`src/rtl/sr_latch_driver_if.sv`:
```
// Command handshake between the issuing logic and the SR latch driver.
// The master raises req with cmd; the slave answers with ack and busy.
interface sr_latch_driver_if;
    logic req;
    logic cmd;
    logic ack;
    logic busy;

    modport master (
        output req,
        output cmd,
        input  ack,
        input  busy
    );

    modport slave (
        input  req,
        input  cmd,
        output ack,
        output busy
    );
endinterface

```
`src/rtl/sr_latch_driver.sv`:
```
// Drives r/s of a cross-coupled NOR SR latch with fixed-width pulses and a dead gap,
// then checks the synchronized latch outputs against the commanded state.
module sr_latch_driver #(
    parameter int PW  = 4,
    parameter int GAP = 2
) (
    input  logic               clk,
    input  logic               rst_n,
    sr_latch_driver_if.slave   cmd_if,
    output logic               r,
    output logic               s,
    input  logic               qa,
    input  logic               qb,
    output logic               q,
    output logic               err
);

    typedef enum logic [1:0] {
        IDLE  = 2'd0,
        PULSE = 2'd1,
        GAP_S = 2'd2
    } state_t;

    localparam logic [3:0] PW_LD  = 4'(PW - 1);
    localparam logic [3:0] GAP_LD = 4'(GAP - 1);

    state_t     state_q, state_d;
    logic [3:0] cnt_q, cnt_d;
    logic       cmd_q, cmd_d;
    logic       ack_q, ack_d;
    logic       busy_q, busy_d;
    logic       r_q, r_d;
    logic       s_q, s_d;
    logic       q_q, q_d;
    logic       err_q, err_d;
    logic       qa_meta_q, qa_sync_q;
    logic       qb_meta_q, qb_sync_q;

    // State, counter, registered outputs and readback synchronizers
    always_ff @(posedge clk or negedge rst_n) begin
        if (!rst_n) begin
            state_q   <= IDLE;
            cnt_q     <= 4'd0;
            cmd_q     <= 1'b0;
            ack_q     <= 1'b0;
            busy_q    <= 1'b0;
            r_q       <= 1'b0;
            s_q       <= 1'b0;
            q_q       <= 1'b0;
            err_q     <= 1'b0;
            qa_meta_q <= 1'b0;
            qa_sync_q <= 1'b0;
            qb_meta_q <= 1'b0;
            qb_sync_q <= 1'b0;
        end else begin
            state_q   <= state_d;
            cnt_q     <= cnt_d;
            cmd_q     <= cmd_d;
            ack_q     <= ack_d;
            busy_q    <= busy_d;
            r_q       <= r_d;
            s_q       <= s_d;
            q_q       <= q_d;
            err_q     <= err_d;
            qa_meta_q <= qa;
            qa_sync_q <= qa_meta_q;
            qb_meta_q <= qb;
            qb_sync_q <= qb_meta_q;
        end
    end

    // Next state, cycle counter and command capture
    always_comb begin
        state_d = state_q;
        cnt_d   = cnt_q;
        cmd_d   = cmd_q;
        case (state_q)
            IDLE: begin
                if (cmd_if.req) begin
                    state_d = PULSE;
                    cnt_d   = PW_LD;
                    cmd_d   = cmd_if.cmd;
                end else begin
                    cnt_d   = 4'd0;
                end
            end
            PULSE: begin
                if (cnt_q == 4'd0) begin
                    state_d = GAP_S;
                    cnt_d   = GAP_LD;
                end else begin
                    cnt_d   = cnt_q - 4'd1;
                end
            end
            GAP_S: begin
                if (cnt_q == 4'd0) begin
                    state_d = IDLE;
                end else begin
                    cnt_d   = cnt_q - 4'd1;
                end
            end
            default: begin
                state_d = IDLE;
                cnt_d   = 4'd0;
            end
        endcase
    end

    // Next values of the registered outputs; s and r derive from one bit so they stay exclusive
    always_comb begin
        ack_d  = 1'b0;
        busy_d = busy_q;
        r_d    = 1'b0;
        s_d    = 1'b0;
        q_d    = q_q;
        err_d  = err_q;
        case (state_q)
            IDLE: begin
                if (cmd_if.req) begin
                    ack_d  = 1'b1;
                    busy_d = 1'b1;
                    s_d    = cmd_if.cmd;
                    r_d    = ~cmd_if.cmd;
                end else begin
                    busy_d = 1'b0;
                end
            end
            PULSE: begin
                busy_d = 1'b1;
                if (cnt_q != 4'd0) begin
                    s_d = cmd_q;
                    r_d = ~cmd_q;
                end else begin
                    s_d = 1'b0;
                    r_d = 1'b0;
                end
            end
            GAP_S: begin
                if (cnt_q == 4'd0) begin
                    busy_d = 1'b0;
                    q_d    = cmd_q;
                    if ({qa_sync_q, qb_sync_q} != {cmd_q, ~cmd_q}) begin
                        err_d = 1'b1;
                    end else begin
                        err_d = err_q;
                    end
                end else begin
                    busy_d = 1'b1;
                end
            end
            default: begin
                busy_d = 1'b0;
            end
        endcase
    end

    assign cmd_if.ack  = ack_q;
    assign cmd_if.busy = busy_q;
    assign r           = r_q;
    assign s           = s_q;
    assign q           = q_q;
    assign err         = err_q;

endmodule

```
`src/flat_wrapper.sv`:
```
// flat-port wrapper written by rule: the top's interface ports become plain ports
module sr_latch_driver_flat 
#(
    parameter int PW  = 4,
    parameter int GAP = 2
)
  (clk, rst_n, r, s, qa, qb, q, err, cmd_if_req, cmd_if_cmd, cmd_if_ack, cmd_if_busy);
  sr_latch_driver_if cmd_if_i ();
  input  logic clk;
  input  logic rst_n;
  output logic r;
  output logic s;
  input  logic qa;
  input  logic qb;
  output logic q;
  output logic err;
  input wire logic [$bits(cmd_if_i.req)-1:0] cmd_if_req;
  input wire logic [$bits(cmd_if_i.cmd)-1:0] cmd_if_cmd;
  output wire logic [$bits(cmd_if_i.ack)-1:0] cmd_if_ack;
  output wire logic [$bits(cmd_if_i.busy)-1:0] cmd_if_busy;
  assign cmd_if_i.req = cmd_if_req;
  assign cmd_if_i.cmd = cmd_if_cmd;
  assign cmd_if_ack = cmd_if_i.ack;
  assign cmd_if_busy = cmd_if_i.busy;
  sr_latch_driver #(.PW(PW), .GAP(GAP)) u_core (.clk(clk), .rst_n(rst_n), .cmd_if(cmd_if_i), .r(r), .s(s), .qa(qa), .qb(qb), .q(q), .err(err));
endmodule
```
`config.mk`:
```
export PLATFORM = ihp-sg13g2
export DESIGN_NAME = sr_latch_driver_flat
export DESIGN_NICKNAME = d
export VERILOG_FILES = /design/src/rtl/sr_latch_driver_if.sv /design/src/rtl/sr_latch_driver.sv /design/src/flat_wrapper.sv
export SDC_FILE = /design/constraint.sdc
export NUM_CORES = 1
export LEC_CHECK = 0
export BUFFER_PORTS_ARGS = -buffer_cell sg13g2_buf_4
export CAP_MARGIN = 10
export CORE_AREA = 17 17 83 86
export DETAILED_ROUTE_END_ITERATION = 10
export DIE_AREA = 0 0 100 103
export PLACE_DENSITY = 0.57
export SLEW_MARGIN = 15
export SYNTH_ARGS = -nofsm -noshare
export SYNTH_HDL_FRONTEND = slang
export SYNTH_SLANG_ARGS = --single-unit
```
`constraint.sdc`:
```
create_clock -name clk -period 0.8 [get_ports clk]
set_input_delay 0.16 -clock clk [delete_from_list [all_inputs] [get_ports clk]]
set_output_delay 0.16 -clock clk [all_outputs]
set_load 0.02 [all_outputs]
```
==> run_results.csv, run 1 <==
group,metric,value,unit
placement,place_area,1450,um2
clock_tree,cts.sinks,17,
timing,hold_viol_final,0,
floorplanning,dieArea,10300,um2
pwr,p_per_area,1740,nW/um2
setup_path,cp-startpoint,"u_core.cnt_q[0]$_DFFE_PN0P_",
min_path,min-delay-start,"qb",
final_layout,final_common_cell,"dfrbpq_1",
grt,track_usage,0.0281,
setup_path,r2r_cells,4,
drt,drt_iter0_markers,33,
final_layout,nNetsFinal,94,
final_layout,drive_gt1_frac,0.315,
drt,drtAntennaViolNets,0,
clock_tree,tritoncts,"done",
setup_path,start_kind,"register",
setup_path,reg2reg_slack,0.02,ns
timing,drv_fanout,0,
synth,synth-seq-area-share,0.673,
drt,wl,1840,um
clock_tree,cts_hold_buf,0,
drt,dr.pass1.iters,4,
placement,portBuffers,11,
setup_path,r2r-start,"u_core.cnt_q[0]$_DFFE_PN0P_",
timing,rsz0062_at_grt,"true",
floorplanning,fp.coreArea,4190,um2
grt,grt_max_degree,9,
clock_tree,insertion_delay,0.18,ns
setup_path,worstSetupPathType,"reg -> reg",
timing,fin_tns_setup,0,ns
outcome,status,"finished clean",
clock_tree,path_clk_slew,0.06,ns
timing,slew_viol_final,0,
synth,ys_warn_count,1,
synth,synthDistinctLibCells,18,
drt,post-route-drc-count,0,
grt,grt_use_metal4,0,
synth,synthCells,59,
setup_path,arrival,0.85,ns
grt,metal3_usage,0.0463,
floorplanning,ios,12,
synth,syn_area_per_cell,21.0,um2
clock_tree,cts_buffer_depth,2,
timing,fin_crit_sh,0.972,
final_layout,layout_common_cells,"dfrbpq_1 (15), buf_4 (11), inv_1 (9)",
timing,period_needed,0.778,ns
timing,fmax,1290,MHz
final_layout,syn2layout_area_growth,25.7,%
timing,skew,0.00362,ns
min_path,hold-path-endpoint,"u_core.qb_meta_q$_DFF_PN0_",
grt,grt-busiest-layer,"Metal2",
floorplanning,tapCellCount,0,
setup_path,endpoint_kind,"register",
grt,use_metal2,0.0681,
setup_path,worstPathRequired,0.87,ns
grt,grt_pass1_wl,2970,um
timing,tightest_slew,0.153,ns
synth,syn-num-nets,65,
drt,wl_per_cell,20.6,um
final_layout,finalInstanceArea,1550,um2
floorplanning,rows,17,
timing,maxSlewHeadroom,0.939,
pwr,p_leak,171,nW
clock_tree,numCtsBuffers,5,
grt,globalRouteOverflowTotal,0,
timing,final-setup-viol-count,0,
setup_path,worstPathMaxFanout,5,
setup_path,rr_endpoint,"u_core.q$_DFFE_PN0P_",
synth,ys_ff_latch,17,
grt,grt_pass1_vias,503,
grt,antenna_found_initial,0,
placement,dp_hpwl,1330,um
synth,synth_area,1240,um2
placement,place_congestion,0.470,
floorplanning,die_w,100,um
final_layout,n_antenna_cell,0,
clock_tree,htree_levels,2,
job,max_cap_violations,0,
floorplanning,die-height,103,um
min_path,whs_path_depth,1,
min_path,min-delay-path-class,"in -> reg",
drt,vias,489,
floorplanning,start_util,0.295,
pwr,ir_drop,0.0141,V
clock_tree,cts-root-buf,"buf_2",
drt,via_per_inst,5.49,
## state kept, by name (all words and copies together) (netlist names)
| signal | cells |
|---|---|
| u_core.cnt_q | 4 |
| u_core.state_q | 2 |
| u_core.cmd_if.ack | 1 |
| u_core.cmd_if.busy | 1 |
| u_core.cmd_q | 1 |
| u_core.err | 1 |
| u_core.q | 1 |
| u_core.qa_meta_q | 1 |
| u_core.qa_sync_q | 1 |
| u_core.qb_meta_q | 1 |
| u_core.qb_sync_q | 1 |
| u_core.r | 1 |
| u_core.s | 1 |
## metal layers
metal	share of wire	routed length, um
Metal5	0	0
Metal4	0.017	32
Metal3	0.47	854
Metal2	0.52	949
## cells in the mapped netlist (all sizes together)
cell    instances  share of area
mux2            2          0.029
nand3           1         0.0073
dfrbpq         17           0.67
a21o            1          0.010
a22oi           3          0.026
nor4            1          0.018
nor2b           2          0.018
nand3b          1          0.010
inv             6          0.026
o21ai           8          0.059
nor2            3          0.021
nand2           5          0.032
nand2b          7          0.056
a21oi           2          0.015
## cell families (layout without fill, tap and decap cells)
group	Yosys count	after routing	share of synthesized area
muxes	2	2	0.0293
and+or+nand+nor	20	20	0.161
buffers and inverters	6	36	0.0264
DFF	17	17	0.673
AOI/OAI and AO/OA	14	14	0.110
## how the worst max path moves through the flow
stage,end,slack [ns],depth (start not counted)
2_1_floorplan,u_core.q$_DFFE_PN0P_,0.06,3
3_3_place_gp,u_core.cmd_q$_DFFE_PN0P_,0.03,3
3_5_place_dp,u_core.q$_DFFE_PN0P_,0.03,3
4_1_cts,u_core.q$_DFFE_PN0P_,0.003,3
5_1_grt,u_core.q$_DFFE_PN0P_,-0.02,4
6_report,u_core.q$_DFFE_PN0P_,0.02,4
## power by group
part / internal, mW / switching [mW]
registers: 1.50 / 0.115
clock network: 0.135 / 0.188
logic: 0.401 / 0.361
total: 2.04 / 0.663
## per-stage QoR
step | hold slack (ns) | worst slack [ns] | std cells | total power, mW | utilization
floorplan | 0.184 | 0.0576 | 59 | 2.02 | -
global placement | 0.185 | 0.0312 | 77 | 2.32 | 0.346
detailed placement | 0.184 | 0.0280 | 77 | 2.32 | 0.346
CTS | 0.0524 | 0.00321 | 85 | 2.65 | 0.361
global route | 0.0386 | -0.0223 | 89 | 2.85 | 0.371
finish | 0.0607 | 0.0223 | 89 | 2.70 | 0.371
## worst max-delay path: stages, from the launching register on
cell	delay (ns)
dfrbpq_2	0.21
nor4_2	0.13
buf_2	0.12
nand2_2	0.06
mux2_1	0.13
## layout make-up
type,instances,area (um2)
Clock buffer,5,45.4
Clock inverter,3,16.3
Fill cell,274,2640
Inverter,6,32.7
Multi-Input combinational cell,36,379
Sequential cell,17,836
Timing Repair Buffer,22,245
## timing repair
item	CTS	global route
endpoints found under the setup margin	0	10
resized for setup	0	4
setup buffers	0	4
Note: power is estimated with default switching activity, not from simulation.
==> run 2: changes to the inputs <==
- ABC_CLOCK_PERIOD_IN_PS: default -> 800
- CORE_AREA: 17 17 83 86 -> 17 17 80 83
- DIE_AREA: 0 0 100 103 -> 0 0 97 100
- PLACE_DENSITY: 0.57 -> 0.61
- SKIP_LAST_GASP: default -> 1
==> run_results.csv, run 2 (synthesized netlist as in run 1, its figures left out) <==
group,metric,value,unit
setup_path,cp_num_buf_inv,1,
pwr,switching_share,0.247,
drt,wl_per_cell,20.6,um
setup_path,rr_endpoint,"u_core.q$_DFFE_PN0P_",
drt,wl_metal4,2,um
setup_path,slowest_stage,"dfrbpq_2",
setup_path,worstSetupPathType,"reg -> reg",
grt,antenna_found_initial,0,
timing,tightest_slew,0.120,ns
placement,portBuffers,11,
min_path,hold-path-endpoint,"u_core.qa_meta_q$_DFF_PN0_",
pwr,p_leak,148,nW
final_layout,nNetsFinal,93,
timing,maxSlewHeadroom,0.952,
final_layout,final_common_cell,"dfrbpq_1",
drt,drt_iter0_markers,43,
grt,grt_max_degree,9,
setup_path,crit_cells,4,
job,max_cap_violations,0,
clock_tree,htree_levels,2,
pwr,comb_power_share,0.278,
grt,grt_pass1_wl,2930,um
timing,final-setup-viol-count,0,
floorplanning,die_w,97,um
drt,dr_wl_metal3,864,um
min_path,whs_path_depth,1,
setup_path,endpoint_kind,"register",
min_path,min-delay-start,"qa",
placement,dpl.cell_count,79,
pwr,power.share.clock,0.121,
grt,grt_pass1_vias,510,
pwr,p_per_area,1740,nW/um2
drt,wirelength_metal2,951,um
setup_path,cp_top_family,"flip-flops",
final_layout,top_register,"u_core.cnt_q",
floorplanning,dieArea,9700,um2
final_layout,largest_reg_flops,4,
setup_path,cp_cell_sequence,"nor4_2 -> buf_2 -> nand2_2 -> mux2_1",
pwr,ir_drop,0.00705,V
clock_tree,tritoncts,"done",
drt,wl,1820,um
timing,period_needed,0.794,ns
setup_path,arrival,0.87,ns
drt,post-route-drc-count,0,
setup_path,critical_path.max_stage_delay,0.20,ns
clock_tree,numCtsBuffers,5,
final_layout,n_antenna_cell,0,
timing,fmax,1260,MHz
final_layout,fill_cells,233,
clock_tree,cts_buffer_depth,2,
timing,skew,0.00788,ns
min_path,min-delay-path-class,"in -> reg",
grt,globalRouteOverflowTotal,0,
drt,via_per_inst,5.41,
pwr,seqPwrFrac,0.600,
grt,track_usage,0.0306,
final_layout,layout_common_cells,"dfrbpq_1 (14), buf_4 (11), inv_1 (9)",
floorplanning,start_util,0.328,
setup_path,start_kind,"register",
clock_tree,cts-root-buf,"buf_2",
floorplanning,tapCellCount,0,
placement,place_congestion,0.439,
final_layout,drive_gt1_frac,0.318,
pwr,p_int,2.03,mW
drt,dr.pass1.iters,4,
pwr,p_switching,664,uW
floorplanning,ios,12,
timing,whs,0.0614,ns
floorplanning,die-height,100,um
timing,slew_viol_final,0,
clock_tree,cts.sinks,17,
timing,hold_viol_final,0,
clock_tree,insertion_delay,0.19,ns
setup_path,r2r_cells,4,
setup_path,reg2reg_slack,0.006,ns
final_layout,reg_top3,"u_core.cnt_q: 4 flops, u_core.state_q: 2 flops",
final_layout,finalNonFillerCells,88,
final_layout,syn2layout_area_growth,25.1,%
timing,rsz0062_at_grt,"true",
floorplanning,fp.coreArea,3770,um2
timing,fin_crit_sh,0.993,
drt,vias,476,
floorplanning,rows,16,
pwr,p_total,2.69,mW
clock_tree,path_clk_slew,0.06,ns
drt,highest_layer,"Metal4",
placement,dp_hpwl,1320,um
setup_path,worstPathRequired,0.87,ns
drt,drtAntennaViolNets,0,
timing,drv_fanout,0,
setup_path,worstPathMaxFanout,4,
setup_path,r2r-start,"u_core.cnt_q[3]$_DFFE_PN0P_",
outcome,status,"finished clean",
timing,fin_tns_setup,0,ns
## run 2: worst max path at each step
stage                                start                   end  slack, ns
3_3_place_gp   u_core.cnt_q[0]$_DFFE_PN0P_    u_core.s$_DFF_PN0_       0.05
6_report       u_core.cnt_q[3]$_DFFE_PN0P_  u_core.q$_DFFE_PN0P_      0.006
2_1_floorplan  u_core.cnt_q[2]$_DFFE_PN0P_  u_core.q$_DFFE_PN0P_       0.06
5_1_grt        u_core.cnt_q[3]$_DFFE_PN0P_  u_core.q$_DFFE_PN0P_      -0.04
3_5_place_dp   u_core.cnt_q[3]$_DFFE_PN0P_    u_core.s$_DFF_PN0_       0.03
4_1_cts        u_core.cnt_q[3]$_DFFE_PN0P_    u_core.s$_DFF_PN0_      0.009
## run 2: what timing repair did
| action | in CTS | in global routing |
|---|---|---|
| setup endpoints to repair | 0 | 9 |
| hold buffers | 0 | 0 |
| setup buffers | 0 | 1 |
| gates resized for setup | 0 | 5 |
## run 2: metal layers
metal | global-route usage | up-vias
Metal1 | - | 268
Metal3 | 0.0547 | 2
Metal4 | 0 | 0
Metal5 | 0 | -
Metal2 | 0.0698 | 206
## run 2: power by group through the flow
stage                     registers [mW]  clock network [mW]  logic, mW
after global placement              1.62                   0      0.717
after floorplan                     1.69                   0      0.327
after detailed placement            1.62                   0      0.717
final                               1.62               0.326      0.750
after global routing                1.64               0.381      0.839
after CTS                           1.61               0.344      0.721
## run 2: stage by stage
step                instance area (um2)  utilization  worst slack [ns]
floorplan                          1240            -            0.0576
global placement                   1460        0.388            0.0489
detailed placement                 1460        0.388            0.0291
CTS                                1530        0.404           0.00894
global route                       1550        0.410           -0.0386
finish                             1550        0.410           0.00571
## run 2: final cells by class
cell class | count | area, um2 | area share
multi-input combinational | 36 | 379 | 0.245
clock buffer | 5 | 45.4 | 0.0293
inverter | 6 | 32.7 | 0.0211
timing repair buffer | 21 | 236 | 0.152
sequential | 17 | 838 | 0.542
clock inverter | 3 | 16.3 | 0.0106
==> run 3: changes to the inputs <==
- ABC_AREA: default -> 1
- PLACE_DENSITY: 0.61 -> 0.59
==> run_results.csv, run 3 <==
group,metric,value,unit
grt,antenna_found_initial,0,
setup_path,cp-startpoint,"u_core.cnt_q[1]$_DFFE_PN0P_",
grt,grt_max_degree,9,
synth,synthFlopType,"dfrbpq_1",
timing,layout_setup_ws,-0.0131,ns
final_layout,multiInputGateArea,323,um2
clock_tree,cts_buffer_depth,2,
synth,netlist.area_leader.share,0.701,
timing,slew_viol_final,0,
timing,maxSlewHeadroom,0.950,
setup_path,slowest_stage,"dfrbpq_2",
clock_tree,insertion_delay,0.19,ns
synth,ys_ff_latch,17,
floorplanning,start_util,0.315,
clock_tree,path_clk_slew,0.06,ns
setup_path,reg2reg_slack,-0.01,ns
floorplanning,die_w,97,um
drt,dr.pass1.iters,4,
timing,skew,0.00399,ns
timing,period_needed,0.813,ns
placement,dpl.cell_count,77,
synth,syn-num-nets,64,
floorplanning,ios,12,
grt,grt_pass1_wl,2840,um
synth,ys_warn_count,1,
final_layout,fill_cells,233,
timing,drv_fanout,0,
grt,track_usage,0.0298,
final_layout,syn2layout_area_growth,24.9,%
final_layout,seq_area,836,um2
synth,syn_area_per_cell,20.5,um2
setup_path,arrival,0.89,ns
placement,dp_hpwl,1320,um
grt,globalRouteOverflowTotal,0,
min_path,min-delay-path-class,"in -> reg",
min_path,min-delay-start,"qa",
pwr,p_per_area,1770,nW/um2
synth,synthTopCellsByArea,"dfrbpq_1 (70%), nand2b_1 (3.8%), o21ai_1 (3.8%)",
setup_path,endpoint_kind,"register",
setup_path,critical_path.max_stage_delay,0.20,ns
final_layout,top_register,"u_core.cnt_q",
final_layout,reg_top3,"u_core.cnt_q: 4 flops, u_core.state_q: 2 flops",
final_layout,layout_common_cells,"dfrbpq_1 (15), buf_4 (11), inv_1 (9)",
floorplanning,tapCellCount,0,
drt,drt_iter0_markers,39,
drt,wl,1730,um
job,max_cap_violations,0,
final_layout,drive_gt1_frac,0.279,
synth,synth.most_common_cell,"dfrbpq_1",
final_layout,final_common_cell,"dfrbpq_1",
clock_tree,cts_hold_buf,0,
drt,drtAntennaViolNets,0,
clock_tree,htree_levels,2,
synth,yosysTopAreaCell,"dfrbpq_1",
grt,grt_pass1_vias,470,
timing,final-setup-viol-count,3,
timing,fmax,1230,MHz
clock_tree,numCtsBuffers,5,
outcome,status,"finished with violations",
drt,wl_per_cell,20.1,um
final_layout,nNetsFinal,91,
setup_path,r2r-start,"u_core.cnt_q[1]$_DFFE_PN0P_",
floorplanning,dieArea,9700,um2
pwr,p_leak,152,nW
setup_path,start_kind,"register",
timing,rsz0062_at_grt,"true",
clock_tree,cts.sinks,17,
timing,hold_viol_final,0,
synth,synth-seq-area-share,0.701,
drt,vias,461,
pwr,p_total,2.62,mW
floorplanning,fp.coreArea,3770,um2
final_layout,n_antenna_cell,0,
placement,place_congestion,0.472,
drt,via_per_inst,5.36,
setup_path,worstSetupPathType,"reg -> reg",
floorplanning,die-height,100,um
drt,post-route-drc-count,0,
synth,synth_area,1190,um2
final_layout,largest_reg_flops,4,
setup_path,worstPathMaxFanout,5,
clock_tree,cts-root-buf,"buf_2",
setup_path,worstPathRequired,0.88,ns
floorplanning,rows,16,
timing,fin_crit_sh,1.02,
final_layout,finalNonFillerCells,86,
clock_tree,tritoncts,"done",
synth,synthDistinctLibCells,15,
placement,dp_slack,-0.0251,ns
pwr,ir_drop,0.00865,V
timing,tightest_slew,0.125,ns
outcome,violations,"negative setup slack",
synth,synthCells,58,
setup_path,cp_cell_sequence,"nor2_2 -> nand3_1 -> buf_1 -> nor2_2 -> nor2b_1 -> nor2b_1 -> nor2_1",
placement,portBuffers,11,
synth,synth_common_cells,"dfrbpq_1 (17), inv_1 (6), nand2_1 (6)",
[run 3: cell count changes after synthesis, sizes merged, moves of 2 or more]
cell / change
a22oi: -3
nand2: +2
o21ai: -3
mux2: -2
nor2: +3
nand2b: -2
[run 3: layout make-up]
class,instances,share of cell area
clock buffer,5,0.0306
clock inverter,3,0.0110
inverter,6,0.0220
multi-input combinational,35,0.218
sequential,17,0.564
timing repair buffer,20,0.155
[run 3: cells by family after synthesis]
family,after synthesis,synth area share
AOI/OAI and AO/OA,10,0.0840
and+or+nand+nor,24,0.176
DFF,17,0.701
buffers and inverters,6,0.0275
xor gates and xnor gates,1,0.0122
[run 3: routing by layer]
metal   global-route usage  routed length, um
Metal5                   0                  0
Metal4                   0                 16
Metal3              0.0441                781
Metal2              0.0804                932
[run 3: critical path, delay by kind of cell, from the launching register on]
kind / cells / cell delay [ns]
buffers and inverters: 1 / 0.10
and+or+nand+nor: 6 / 0.41
DFF: 1 / 0.20
[run 3: power breakdown]
group	total [mW]	internal (mW)	switching [mW]
Combinational	0.728	0.349	0.379
Clock	0.328	0.135	0.193
Sequential	1.56	1.49	0.0712
Total	2.62	1.98	0.643
[run 3: path summary, 6_finish.rpt]
kind	to	cells after the start
worst max-delay path	u_core.cnt_q[1]$_DFFE_PN0P_	7
worst min-delay path	u_core.qa_meta_q$_DFF_PN0_	1
worst max register to register	u_core.cnt_q[1]$_DFFE_PN0P_	7
worst min register to register	u_core.qb_sync_q$_DFF_PN0_	0
max in group asynchronous	u_core.r$_DFF_PN0_	2
min in group asynchronous	u_core.cnt_q[0]$_DFFE_PN0P_	1
[run 3: through the flow]
stage	instance area (um2)	hold WS [ns]	utilization	TNS (ns)
finish	1480	0.0588	0.393	-0.0209
detailed placement	1410	0.186	0.374	-0.0251
floorplan	1190	0.184	-	-0.0130
global placement	1410	0.184	0.374	0
global route	1480	0.0356	0.393	-0.333
CTS	1480	0.0505	0.392	0
[run 3: repair_timing]
item                       in CTS  in global routing
pin swaps                       0                  2
resized for setup               1                  2
setup endpoints to repair       1                  5
gates cloned                    0                  0
setup buffers                   1                  0
